$ cat src/rtl/seq_array_mult.sv
// Iterative shift-add multiplier: one partial product per clock, optional
// two's-complement operands, valid/ready handshakes on both sides.
//
// Handshakes: a transfer happens on a rising edge where valid and ready are
// both high. in_ready is high only in IDLE, out_valid only in DONE; p stays
// stable while out_valid is high and keeps its value after the handshake.
module seq_array_mult #(
    parameter int WIDTH = 8
) (
    input  logic                 clk,
    input  logic                 rst_n,
    input  logic                 in_valid,
    output logic                 in_ready,
    input  logic [WIDTH-1:0]     a,
    input  logic [WIDTH-1:0]     b,
    input  logic                 signed_mode,
    output logic                 out_valid,
    input  logic                 out_ready,
    output logic [2*WIDTH-1:0]   p,
    output logic                 busy
);

    localparam int CW = (WIDTH > 1) ? $clog2(WIDTH) : 1;

    typedef enum logic [1:0] {
        IDLE = 2'd0,
        CALC = 2'd1,
        DONE = 2'd2
    } state_t;

    state_t              state;
    state_t              state_next;
    logic [WIDTH-1:0]    ma;
    logic [WIDTH-1:0]    mb;
    logic                neg;
    logic [CW-1:0]       count;
    logic [2*WIDTH-1:0]  acc;
    logic [2*WIDTH-1:0]  acc_sum;
    logic [2*WIDTH-1:0]  partial;
    logic                last_step;
    logic [WIDTH-1:0]    a_mag;
    logic [WIDTH-1:0]    b_mag;

    // The final step is the one that consumes multiplier bit WIDTH-1.
    assign last_step = (count == CW'(WIDTH - 1));

    // Operand magnitudes; |-2^(WIDTH-1)| still fits in WIDTH unsigned bits.
    always_comb begin
        a_mag = (signed_mode && a[WIDTH-1]) ? -a : a;
        b_mag = (signed_mode && b[WIDTH-1]) ? -b : b;
    end

    // Partial product for the current multiplier bit and the running sum.
    always_comb begin
        partial = '0;
        if (mb[0]) begin
            partial = {{WIDTH{1'b0}}, ma} << count;
        end
        acc_sum = acc + partial;
    end

    // State register.
    always_ff @(posedge clk or negedge rst_n) begin
        if (!rst_n) begin
            state <= IDLE;
        end else begin
            state <= state_next;
        end
    end

    // Next-state logic and state-decoded handshake outputs.
    always_comb begin
        state_next = state;
        in_ready   = 1'b0;
        out_valid  = 1'b0;
        busy       = 1'b0;
        case (state)
            IDLE: begin
                in_ready = 1'b1;
                if (in_valid) begin
                    state_next = CALC;
                end
            end
            CALC: begin
                busy = 1'b1;
                if (last_step) begin
                    state_next = DONE;
                end
            end
            DONE: begin
                busy      = 1'b1;
                out_valid = 1'b1;
                if (out_ready) begin
                    state_next = IDLE;
                end
            end
            default: begin
                state_next = IDLE;
            end
        endcase
    end

    // Datapath: capture magnitudes on accept, one shift-add step per CALC cycle,
    // apply the sign on the last step. No early exit, so latency is fixed.
    always_ff @(posedge clk or negedge rst_n) begin
        if (!rst_n) begin
            ma    <= '0;
            mb    <= '0;
            neg   <= 1'b0;
            count <= '0;
            acc   <= '0;
            p     <= '0;
        end else begin
            case (state)
                IDLE: begin
                    if (in_valid) begin
                        ma    <= a_mag;
                        mb    <= b_mag;
                        neg   <= signed_mode & (a[WIDTH-1] ^ b[WIDTH-1]);
                        count <= '0;
                        acc   <= '0;
                    end
                end
                CALC: begin
                    acc   <= acc_sum;
                    mb    <= mb >> 1;
                    count <= count + CW'(1);
                    if (last_step) begin
                        p <= neg ? -acc_sum : acc_sum;
                    end
                end
                default: begin
                end
            endcase
        end
    end

endmodule

$ cat config.mk
export PLATFORM = asap7
export DESIGN_NAME = seq_array_mult
export DESIGN_NICKNAME = d
export VERILOG_FILES = /design/src/rtl/seq_array_mult.sv
export SDC_FILE = /design/constraint.sdc
export NUM_CORES = 1
export LEC_CHECK = 0
export BUFFER_PORTS_ARGS = -buffer_cell BUFx2_ASAP7_75t_R
export CAP_MARGIN = 30
export CELL_PAD_IN_SITES_DETAIL_PLACEMENT = 1
export CELL_PAD_IN_SITES_GLOBAL_PLACEMENT = 1
export CORE_AREA = 1.5 1.5 18.4 15.3
export CORNER = WC
export CTS_BUF_LIST = BUFx4_ASAP7_75t_R BUFx8_ASAP7_75t_R
export DETAILED_ROUTE_END_ITERATION = 7
export DIE_AREA = 0 0 19.9 16.8
export GPL_ROUTABILITY_DRIVEN = 0
export PLACE_DENSITY = 0.69
export SYNTH_ARGS = -nofsm -noshare
export SYNTH_HDL_FRONTEND = slang
export SYNTH_SLANG_ARGS = --single-unit
export TNS_END_PERCENT = 100
$ cat constraint.sdc
# times in ps, capacitances in fF
create_clock -name clk -period 1040 [get_ports clk]
set_input_delay 156 -clock clk [delete_from_list [all_inputs] [get_ports clk]]
set_output_delay 156 -clock clk [all_outputs]
set_load 2 [all_outputs]
### Yosys cells after proc, flatten, opt, wreduce, memory -nomap -nowiden

Cells that the tools add are included.

| storage, ports and cells | value |
|---|---|
| register bits | 54 |
| input bits | 21 |
| output and inout port bits | 19 |
| logic and storage cells | 47 |

| operators by class | value |
|---|---|
| add/subtract/negate cells | 5 |
| eq/ne operators | 6 |
| shift-type cells | 1 |
| mux-type cells | 17 |
| bitwise logic cells | 2 |
| reductions and logical operators | 9 |

Operator list:

| operator | count |
|---|---|
| 2-to-1 mux 16 bit | 3 |
| one-hot mux 16 bit (2 select lines) | 1 |
| 2-to-1 mux 8 bit | 3 |
| adder 16 bit | 1 |
| negation 16 bit | 1 |
| negation 8 bit | 2 |
| one-hot mux 8 bit (2 select lines) | 1 |
| left shift 8 x 3 -> 16 bit | 1 |
| 2-to-1 mux 2 bit | 3 |
| inequality test 2 bit (second input constant) | 3 |
| one-hot mux 2 bit (3 select lines) | 1 |
| one-hot mux 3 bit (2 select lines) | 1 |
| AND reduction 2 bit | 3 |
| adder 3 x 1 -> 3 bit (second input constant) | 1 |
| equality test 3 bit (second input constant) | 1 |
| 2-to-1 mux 1 bit | 3 |
| 2-to-1 mux 3 bit | 1 |
| AND reduction 3 bit | 1 |
| equality test 2 x 1 -> 1 bit (second input constant) | 1 |
| equality test 2 bit (second input constant) | 1 |
| logical AND 1 bit | 2 |
| zero test 2 bit | 1 |
| nonzero test 2 bit | 1 |
| OR reduction 2 bit | 1 |
| 2 further kinds | 2 |

### Logic depth before layout (Yosys ltp)

Gate-level depths: netlist of the first run.

| logic depth | value |
|---|---|
| depth after elaboration | 5 |
| gate-level depth with buffers | 15 |
| mapped depth without buffers | 11 |

### Worst setup path after synthesis of the first run

OpenSTA, ideal clock, no wires.

| timing | value |
|---|---|
| path type | reg2reg |
| start point | reg ma[5] |
| end point | reg p[12] |
| library setup time | 10.6 ps |
| arrival time | 772.2 ps |
| required time | 1029.4 ps |
| setup slack | 257.3 ps |
| cell stages (with the launch flop) | 14 |
| path buffers | 2 |
| clock period less this slack | 782.7 ps |
| cells stage by stage | DFFASRHQNx1 -> AND2x2 -> AO21x2 -> AO221x2 -> OA21x2 -> OR4x1 -> BUFx6f -> OR3x1 -> OA211x2 -> OA211x2 -> AND4x2 -> OR4x1 -> OA211x2 -> BUFx6f |

| between the ends | value |
|---|---|
| word-level cells in the longest chain between the ends | 5 |

RTL lines:

| item | RTL line | text |
|---|---|---|
| start: declaration | 33 | `logic [WIDTH-1:0] ma;` |
| start signal: assignment | 117 | `ma <= a_mag;` |
| left shift 8 x 3 -> 16 bit * | 57 | `partial = {{WIDTH{1'b0}}, ma} << count;` |
| 2-to-1 mux 16 bit * | 56 | `if (mb[0]) begin` |
| adder 16 bit * | 59 | `acc_sum = acc + partial;` |
| negation 16 bit | 129 | `p <= neg ? -acc_sum : acc_sum;` |
| 2-to-1 mux 16 bit * | 129 |  |
| end signal: assignment | 129 |  |
| end: declaration | 19 | `output logic [2*WIDTH-1:0] p,` |

Every way passes the cells marked *; elsewhere a longest branch is shown, timed or not.
A chain may end at the register's enable or synchronous reset.

### Worst setup path after layout of the first run

| timing | value |
|---|---|
| start point | reg count[0] |
| end point | reg p[12] |

| between the ends | value |
|---|---|
| word-level cells in the longest chain between the ends | 5 |
| elaborated cells between the ends (all ways) | 7 |
| classes of those cells | add/sub (2); eq/ne (1); shift (1); mux (2); reduce/logical (1) |

RTL lines:

| item | RTL line | text |
|---|---|---|
| start: declaration | 36 | `logic [CW-1:0] count;` |
| start signal: assignment | 127 | `count <= count + CW'(1);` |
| left shift 8 x 3 -> 16 bit | 57 |  |
| 2-to-1 mux 16 bit | 56 |  |
| adder 16 bit | 59 |  |
| negation 16 bit | 129 |  |
| 2-to-1 mux 16 bit | 129 |  |

Parallel ways exist; a longest one is shown, timed or not.

==> run_results.csv, run 1 <==
group,metric,value,unit
setup_path,crit_fanout,22,
die,start_util,34.6,%
route,drc,0,
setup_path,end_kind,"register",
sta,fin_skew,7.24,ps
sta,finalHoldViolations,0,
synth,yosysWarnings,1,
sta,drv_slew,0,
grt,grt_max_degree,32,
synth,syn_area,78.6,um2
hold_path,min_path_type,"primary input to register",
sta,setup_viol,0,
setup_path,cp.required,1125,ps
pwr,peakVddDrop,1.46,mV
sta,tightest_slew,220,ps
grt,grt_pass1_wl,2.87,mm
die,chipWidth,19.9,um
layout,n_antenna_cell,0,
synth,synth_top_area_share,26.0,%
sta,period_minus_slack,851,ps
cts,cts-root-buf,"BUFx4",
sta,relSlewSlack,31.2,%
route,drt.antenna.violating_nets,0,
synth,yosys-top-cells-area,"DFFASRHQNx1, XNOR2x2, AND2x2",
synth,synthCells,598,
route,drtIter0Drc,151,
synth,synth_area_per_cell,0.131,um2
cts,postCtsSetupBuffers,0,
hold_path,min_from,"out_ready",
route,via_count,5879,
cts,path_clk_slew,50,ps
pwr,leakagePower,807,nW
route,via_per_inst,7.70,
setup_path,crit_type,"register to register",
cts,cts_num_sinks,54,
setup_path,path_cells,"BUFx2, AND2x2, AO221x2, OA21x2, OR4x1, OR3x1, OA211x2, OA211x2, AND4x2, OR4x1, OA211x2",
hold_path,hold_end,"state[1]$_DFFE_PN0P_",
layout,final_nets,684,
sta,setup_tns,0,ps
cts,cts_tree,"done",
cts,cts_resized,0,
die,coreArea,227,um2
route,drt-pass1-iter-count,4,
synth,synth.largest_area_cell,"DFFASRHQNx1",
layout,stdcell_count,764,
layout,area_delta_synth_final,7.34,%
die,pin_count,40,
setup_path,cpLargestDelayFamily,"compound AO/OA/AOI/OAI gates",
route,wl_per_cell,2.38,um
layout,nFillCells,1362,
synth,synthArstFlopShare,100,%
cts,clockBufferDepth,2,
setup_path,r2r_start,"count[0]$_DFFE_PN0P_",
placement,place_hpwl,1.44,mm
synth,ys_seq_area_share,26.0,%
cts,clk_latency,90,ps
setup_path,cpMostUsedCell,"OA211x2",
setup_path,cp-start-kind,"register",
setup_path,cp_num_buf_inv,1,
cts,cts_hold_buf,0,
sta,whs,67.6,ps
die,die-area,334,um2
placement,port_buffers,39,
placement,dp.cells,756,
synth,ys_seq_elements,54,
synth,synth_flop_cell,"DFFASRHQNx1",
setup_path,rr_worst_depth,11,
setup_path,crit_arrival,936,ps
grt,grt_pass1_vias,5579,
sta,fmax,1170,MHz
synth,netlist-cell-type-count,49,
die,die-height,16.8,um
setup_path,max_stage_delay,136,ps
sta,timing.final.crit_share,81.9,%
setup_path,rr_endpoint,"p[12]$_DFFE_PN0P_",
setup_path,cp_slowest_cell,"DFFASRHQNx1",
sta,grt_setup_unrepaired,"false",
hold_path,hold_path_depth,2,
layout,drive_gt1_share,36.6,%
grt,grt_overflow_total,0,
setup_path,r2r_slack,189,ps
job,max_cap_violations,0,
route,finalWirelength,1.82,mm
pwr,powerDensity,6160,mW/mm2
cts,htreeDepth,2,
outcome,outcome,"completed",
cts,cts_buffers,5,
die,row_count,50,
grt,grtUsageTotal,6.54,%
==> power by group <==
part,internal [W],switching [W]
combinational,0.000186,0.000207
clock,0.00000803,0.0000169
sequential,0.0000773,0.0000242
==> worst register-to-register path, stage by stage (launching register included) <==
cell         delay (ps)
DFFASRHQNx1         136
BUFx2                90
AND2x2               59
AO221x2              66
OA21x2               50
OR4x1               100
OR3x1                58
OA211x2              68
OA211x2              71
AND4x2               37
OR4x1                57
OA211x2              56
==> per-layer routing <==
layer,routed length [um],track usage (%),part of all wire [%]
M2,773,15.6,43
M3,903,13.4,50
M4,124,1.87,6.8
M5,15,0.680,0.83
M6,0,0,0
M7,0,0,0
==> worst max-delay path by stage <==
stage                              to                 start  cells after the start
global placement    p[12]$_DFFE_PN0P_  count[0]$_DFFE_PN0P_                     11
floorplan           p[12]$_DFFE_PN0P_     ma[5]$_DFFE_PN0P_                     13
CTS                 p[12]$_DFFE_PN0P_  count[0]$_DFFE_PN0P_                     11
detailed placement  p[12]$_DFFE_PN0P_  count[0]$_DFFE_PN0P_                     11
finish              p[12]$_DFFE_PN0P_  count[0]$_DFFE_PN0P_                     11
global route        p[12]$_DFFE_PN0P_  count[0]$_DFFE_PN0P_                     11
==> cell families (layout without fill, tap and decap cells) <==
group	after synthesis	after routing	share of synthesized area, %
and+or+nand+nor	226	226	27.0
adders and majority gates	5	5	0.834
other	1	54	0.0556
buffers and inverters	82	95	6.88
AOI/OAI and AO/OA	191	191	31.3
DFF	54	54	26.0
xor gates and xnor gates	39	39	7.97
==> layout make-up <==
cell class	count	area (um2)	share of cell area, %
multi-input cells	461	52.7	62.4
flip-flops and latches	54	20.5	24.3
clock buffers	5	0.510	0.605
inverters	41	1.82	2.16
repair buffers	46	3.37	3.99
clock inverters	3	0.248	0.294
tie cells	54	2.36	2.80
well taps	100	2.92	3.45
==> cells in the final DEF (no fill, tap or decap), drive strengths merged, types with 5 or more instances in the layout <==
cell type	n
XOR2	11
AND2	48
NOR3	8
AND3	29
OA21	31
AOI221	6
TIEHI	54
OR3	34
XNOR2	28
AO211	8
OR4	13
AOI211	6
OA211	20
AO32	9
NAND2	41
INV	44
OR2	13
AO21	41
OA22	5
AND4	7
DFFASRHQN	54
OAI21	18
AO221	8
BUF	51
AOI21	10
MAJ	5
OAI22	10
NOR2	23
==> cells in the mapped netlist (20+ instances only) <==
master,instances
NAND2x1,41
BUFx2,29
AND2x2,47
XNOR2x2,27
NOR2x1,23
DFFASRHQNx1,54
INVx1,39
AND3x1,28
AO21x1,40
OA211x2,20
OA21x2,31
OR3x1,34
==> state kept, by name (all words and copies together) (netlist names) <==
signal and cells:
acc 16, count 3, ma 8, mb 8
p 16, state 2, neg 1
==> through the flow <==
stage	util, %	instance area [um2]	power, W	worst slack, ps
finish	37.1	84.4	0.000520	189
global route	37.1	84.4	0.000542	173
CTS	37.1	84.4	0.000521	192
detailed placement	36.8	83.6	0.000496	199
global placement	36.8	83.6	0.000490	210
floorplan	-	80.9	0.000463	257
Note: power is estimated with default switching activity, not from simulation.
==> inputs of run 2 (changes only) <==
Settings changed: PLACE_DENSITY 0.69 to 0.71.
Clock period 1040 ps to 721 ps, I/O delays scaled along.
==> run_results.csv, run 2 (same netlist as run 1, synthesis figures left out) <==
group,metric,value,unit
outcome,outcome,"finished with violations",
outcome,violations,"negative setup slack",
setup_path,crit_fanout,7,
layout,drive_gt1_share,46.7,%
sta,grt_setup_unrepaired,"true",
route,via_per_inst,7.32,
setup_path,cp_slowest_cell,"DFFASRHQNx1",
cts,cts_tree,"done",
setup_path,rr_worst_depth,12,
sta,period_minus_slack,752,ps
sta,setup_viol,10,
layout,mostFrequentLayoutCells,"BUFx2, DFFASRHQNx1, TIEHIx1",
placement,placed_area,91.4,um2
grt,grt_overflow_total,0,
sta,relSlewSlack,29.3,%
sta,whs,20.7,ps
cts,path_clk_slew,50,ps
layout,final_common_cell,"BUFx2",
route,finalWirelength,1.95,mm
layout,design_area,94.2,um2
hold_path,hold_path_depth,2,
sta,fmax,1330,MHz
grt,grtUsageTotal,7.04,%
die,coreArea,227,um2
setup_path,crit_arrival,838,ps
pwr,swShare,44.3,%
layout,n_antenna_cell,0,
grt,grt_max_degree,35,
die,pin_count,40,
sta,setup_tns,-176,ps
grt,grt_pass1_vias,6145,
setup_path,path_cells,"BUFx6f, AND2x4, AO21x2, AO221x2, OA21x2, OR4x1, OR3x1, OA211x2, OA211x2, AND4x2, OR4x1, OA211x2",
pwr,powerDensity,9340,mW/mm2
pwr,p_comb_share,79.5,%
pwr,switchingPower,0.000390,W
setup_path,cpMostUsedCell,"OA211x2",
route,drt.antenna.violating_nets,0,
placement,place_hpwl,1.60,mm
layout,area_delta_synth_final,19.8,%
die,die-area,334,um2
cts,cts_num_sinks,54,
placement,port_buffers,39,
layout,final_nets,801,
grt,grt_pass1_wl,3.06,mm
route,drc,0,
sta,finalHoldViolations,0,
pwr,leakagePower,983,nW
die,start_util,34.6,%
setup_path,crit_type,"register to register",
route,drtIter0Drc,217,
placement,dp_slack,-28.3,ps
die,chipWidth,19.9,um
pwr,p_clk_share,4.6,%
pwr,total_power,0.000880,W
sta,fin_skew,7.32,ps
pwr,p_int,0.000489,W
route,via_count,6452,
sta,drv_slew,0,
layout,nFillCells,1429,
cts,cts-root-buf,"BUFx4",
die,die-height,16.8,um
pwr,seqPwrFrac,15.8,%
cts,clk_latency,91,ps
setup_path,cp-start-kind,"register",
sta,finalWorstSetupSlack,-30.9,ps
setup_path,end_kind,"register",
layout,largest_registers,"acc x16, p x16",
sta,tightest_slew,226,ps
cts,htreeDepth,2,
hold_path,min_path_type,"primary input to register",
cts,clockBufferDepth,2,
route,drt-pass1-iter-count,4,
sta,timing.final.crit_share,104,%
route,wl_per_cell,2.21,um
job,max_cap_violations,0,
die,row_count,50,
setup_path,max_stage_delay,124,ps
setup_path,cp.required,807,ps
pwr,peakVddDrop,2.27,mV
cts,cts_buffers,5,
run 2: critical path, delay by kind of cell (launching register included):
kind            cells  cell delay (ps)
compound gates      6              324
buf+inv             1               46
flops               1              124
simple gates        5              250
run 2: timing repair:
item,4_1_cts,5_1_grt
hold buffers,0,0
setup buffers,8,9
pin swaps,18,27
endpoints found under the setup margin,10,12
resized for setup,11,9
run 2: power by group through the flow:
| stage | logic (W) | registers, W | clock network, W |
|---|---|---|---|
| 2_1_floorplan | 0.000534 | 0.000138 | 0 |
| 3_3_place_gp | 0.000663 | 0.000141 | 0 |
| 3_5_place_dp | 0.000673 | 0.000142 | 0 |
| 4_1_cts | 0.000686 | 0.000140 | 0.0000415 |
| 5_1_grt | 0.000730 | 0.000142 | 0.0000437 |
| 6_report | 0.000700 | 0.000140 | 0.0000408 |
run 2: layout make-up:
cell class                 instances  area, um2  share of cell area (%)
inverter                          41       1.87                    1.98
tap                              100       2.92                    3.10
clock inverter                     1      0.117                   0.124
multi-input combinational        461       52.9                    56.2
clock buffer                       7      0.787                   0.836
timing repair buffer             163       12.8                    13.5
tie                               54       2.36                    2.51
sequential                        54       20.5                    21.7
run 2: worst paths after layout:
check / from / to / slack [ps]
max: count[1]$_DFFE_PN0P_ / p[12]$_DFFE_PN0P_ / -31
min: out_ready / state[1]$_DFFE_PN0P_ / 21
max reg2reg: count[1]$_DFFE_PN0P_ / p[12]$_DFFE_PN0P_ / -31
min reg2reg: mb[3]$_DFFE_PN0P_ / mb[3]$_DFFE_PN0P_ / 83
max in group asynchronous: rst_n / neg$_DFFE_PN0P_ / 525
min in group asynchronous: rst_n / p[15]$_DFFE_PN0P_ / 35
run 2: per-layer routing:
| metal | routed length, um | track usage, % | part of all wire [%] | up-vias |
|---|---|---|---|---|
| M1 | - | - | - | 2473 |
| M2 | 804 | 16.7 | 41 | 3684 |
| M3 | 988 | 14.8 | 51 | 270 |
| M4 | 137 | 1.42 | 7.0 | 25 |
| M5 | 17 | 0.886 | 0.87 | 0 |
| M6 | 0 | 0 | 0 | 0 |
| M7 | 0 | 0 | 0 | - |
run 2: metrics by stage:
stage	cells	util, %
after floorplan	651	-
after global placement	856	40.2
after detailed placement	856	40.2
after CTS	872	41.0
after global routing	881	41.4
final	881	41.4
==> inputs of run 3 (changes only) <==
Settings changed: CELL_PAD_IN_SITES_DETAIL_PLACEMENT 1 to unset, CELL_PAD_IN_SITES_GLOBAL_PLACEMENT 1 to unset, PLACE_DENSITY 0.71 to 0.61.
==> run_results.csv, run 3 (same netlist as run 1, synthesis figures left out) <==
group,metric,value,unit
outcome,outcome,"finished with violations",
outcome,violations,"negative setup slack",
sta,timing.final.crit_share,103,%
pwr,peakVddDrop,2.46,mV
setup_path,cp-start-kind,"register",
placement,place_hpwl,1.49,mm
die,die-height,16.8,um
route,top_layer,"M5",
setup_path,crit_fanout,11,
setup_path,cp_num_buf_inv,2,
layout,final_nets,797,
sta,setup_viol,8,
die,die-area,334,um2
sta,finalWorstSetupSlack,-23.6,ps
cts,cts_buffers,5,
cts,cts_num_sinks,54,
route,drt.antenna.violating_nets,0,
cts,clk_latency,91,ps
layout,final_common_cell,"BUFx2",
route,wl_per_cell,2.12,um
sta,period_minus_slack,745,ps
cts,cts_tree,"done",
cts,path_clk_slew,51,ps
grt,grt_pass1_wl,2.96,mm
cts,htreeDepth,2,
die,coreArea,227,um2
hold_path,min_path_type,"primary input to register",
route,via_count,6386,
layout,drive_gt1_share,46.6,%
die,pin_count,40,
route,drtIter0Drc,121,
layout,mostFrequentLayoutCells,"BUFx2, DFFASRHQNx1, TIEHIx1",
sta,whs,18.6,ps
setup_path,r2r_slack,-24,ps
cts,clockBufferDepth,2,
sta,tightest_slew,226,ps
sta,relSlewSlack,29.5,%
pwr,powerDensity,9180,mW/mm2
setup_path,cp.required,808,ps
layout,n_antenna_cell,0,
setup_path,end_kind,"register",
layout,area_delta_synth_final,19.7,%
setup_path,cpLargestDelayFamily,"simple AND/OR/NAND/NOR gates",
route,via_per_inst,7.28,
placement,port_buffers,39,
setup_path,cpMostUsedCell,"OA211x2",
setup_path,path_cells,"INVx2, BUFx6f, OR3x1, OA221x2, OR2x2, OA211x2, OR3x1, OA211x2, XNOR2x1, OR5x1, AND2x2, OA211x2",
route,m2_length,771,um
setup_path,cp_slowest_cell,"DFFASRHQNx1",
die,start_util,34.6,%
route,wl_m3,913,um
sta,fmax,1340,MHz
sta,fin_skew,6.88,ps
grt,grt_max_degree,32,
sta,finalHoldViolations,0,
sta,drv_slew,0,
cts,cts-root-buf,"BUFx4",
layout,largest_registers,"acc x16, p x16",
route,finalWirelength,1.86,mm
route,drc,0,
grt,grt_overflow_total,0,
route,wl_m4,149,um
route,drt-pass1-iter-count,4,
grt,grt_pass1_vias,5998,
placement,dp_slack,-23.6,ps
die,chipWidth,19.9,um
pwr,leakagePower,983,nW
grt,grtUsageTotal,6.75,%
setup_path,max_stage_delay,118,ps
setup_path,crit_type,"register to register",
job,max_cap_violations,0,
setup_path,crit_arrival,831,ps
die,row_count,50,
sta,grt_setup_unrepaired,"true",
cts,cts_hold_buf,0,
## run 3: cell type report
cell class              count  area [um2]
fillers                  1128         133
multi-input cells         461        53.0
clock buffers               5       0.510
inverters                  41        1.85
repair buffers            159        12.5
tie cells                  54        2.36
clock inverters             3       0.510
flip-flops and latches     54        20.5
well taps                 100        2.92
## run 3: path summary, 6_finish.rpt
kind	from	end	cells after the start
worst max-delay path	count[1]$_DFFE_PN0P_	p[12]$_DFFE_PN0P_	12
worst min-delay path	out_ready	state[1]$_DFFE_PN0P_	2
worst max register to register	count[1]$_DFFE_PN0P_	p[12]$_DFFE_PN0P_	12
worst min register to register	mb[2]$_DFFE_PN0P_	mb[2]$_DFFE_PN0P_	1
max in group asynchronous	rst_n	mb[6]$_DFFE_PN0P_	2
min in group asynchronous	rst_n	p[14]$_DFFE_PN0P_	1
## run 3: layer usage
| layer | up-vias | track usage (%) |
|---|---|---|
| M7 | - | 0 |
| M6 | 0 | 0 |
| M5 | 0 | 0.850 |
| M4 | 27 | 1.81 |
| M3 | 287 | 13.7 |
| M2 | 3607 | 16.2 |
| M1 | 2465 | - |
## run 3: worst register-to-register path: cells and delay by family, from the launching register on
kind	cells	stage delay (ps)
simple gates	5	284
buf+inv	2	64
flops	1	118
xor+xnor	1	37
compound gates	4	238
## run 3: repair_timing
| item | in CTS | in global routing |
|---|---|---|
| gates cloned | 0 | 0 |
| setup buffers | 10 | 5 |
| setup endpoints to repair | 9 | 10 |
| endpoints found under the hold margin | 0 | 0 |
| pin swaps | 23 | 31 |
| resized for setup | 11 | 15 |
## run 3: through the flow
stage               cells  setup TNS, ps  utilization [%]  total power [W]  instance area (um2)
CTS                   872           -112             41.0         0.000855                 93.3
detailed placement    854           -128             40.1         0.000802                 91.2
floorplan             651          -59.4                -         0.000672                 81.2
finish                877           -115             41.4         0.000863                 94.1
global placement      854          -71.3             40.1         0.000793                 91.2
global route          877           -262             41.4         0.000900                 94.1
## run 3: report_power, final
| group | total (W) | internal, W | switching, W |
|---|---|---|---|
| Clock | 0.0000378 | 0.0000121 | 0.0000257 |
| Combinational | 0.000685 | 0.000354 | 0.000330 |
| Sequential | 0.000141 | 0.000111 | 0.0000294 |
| Total | 0.000863 | 0.000477 | 0.000385 |
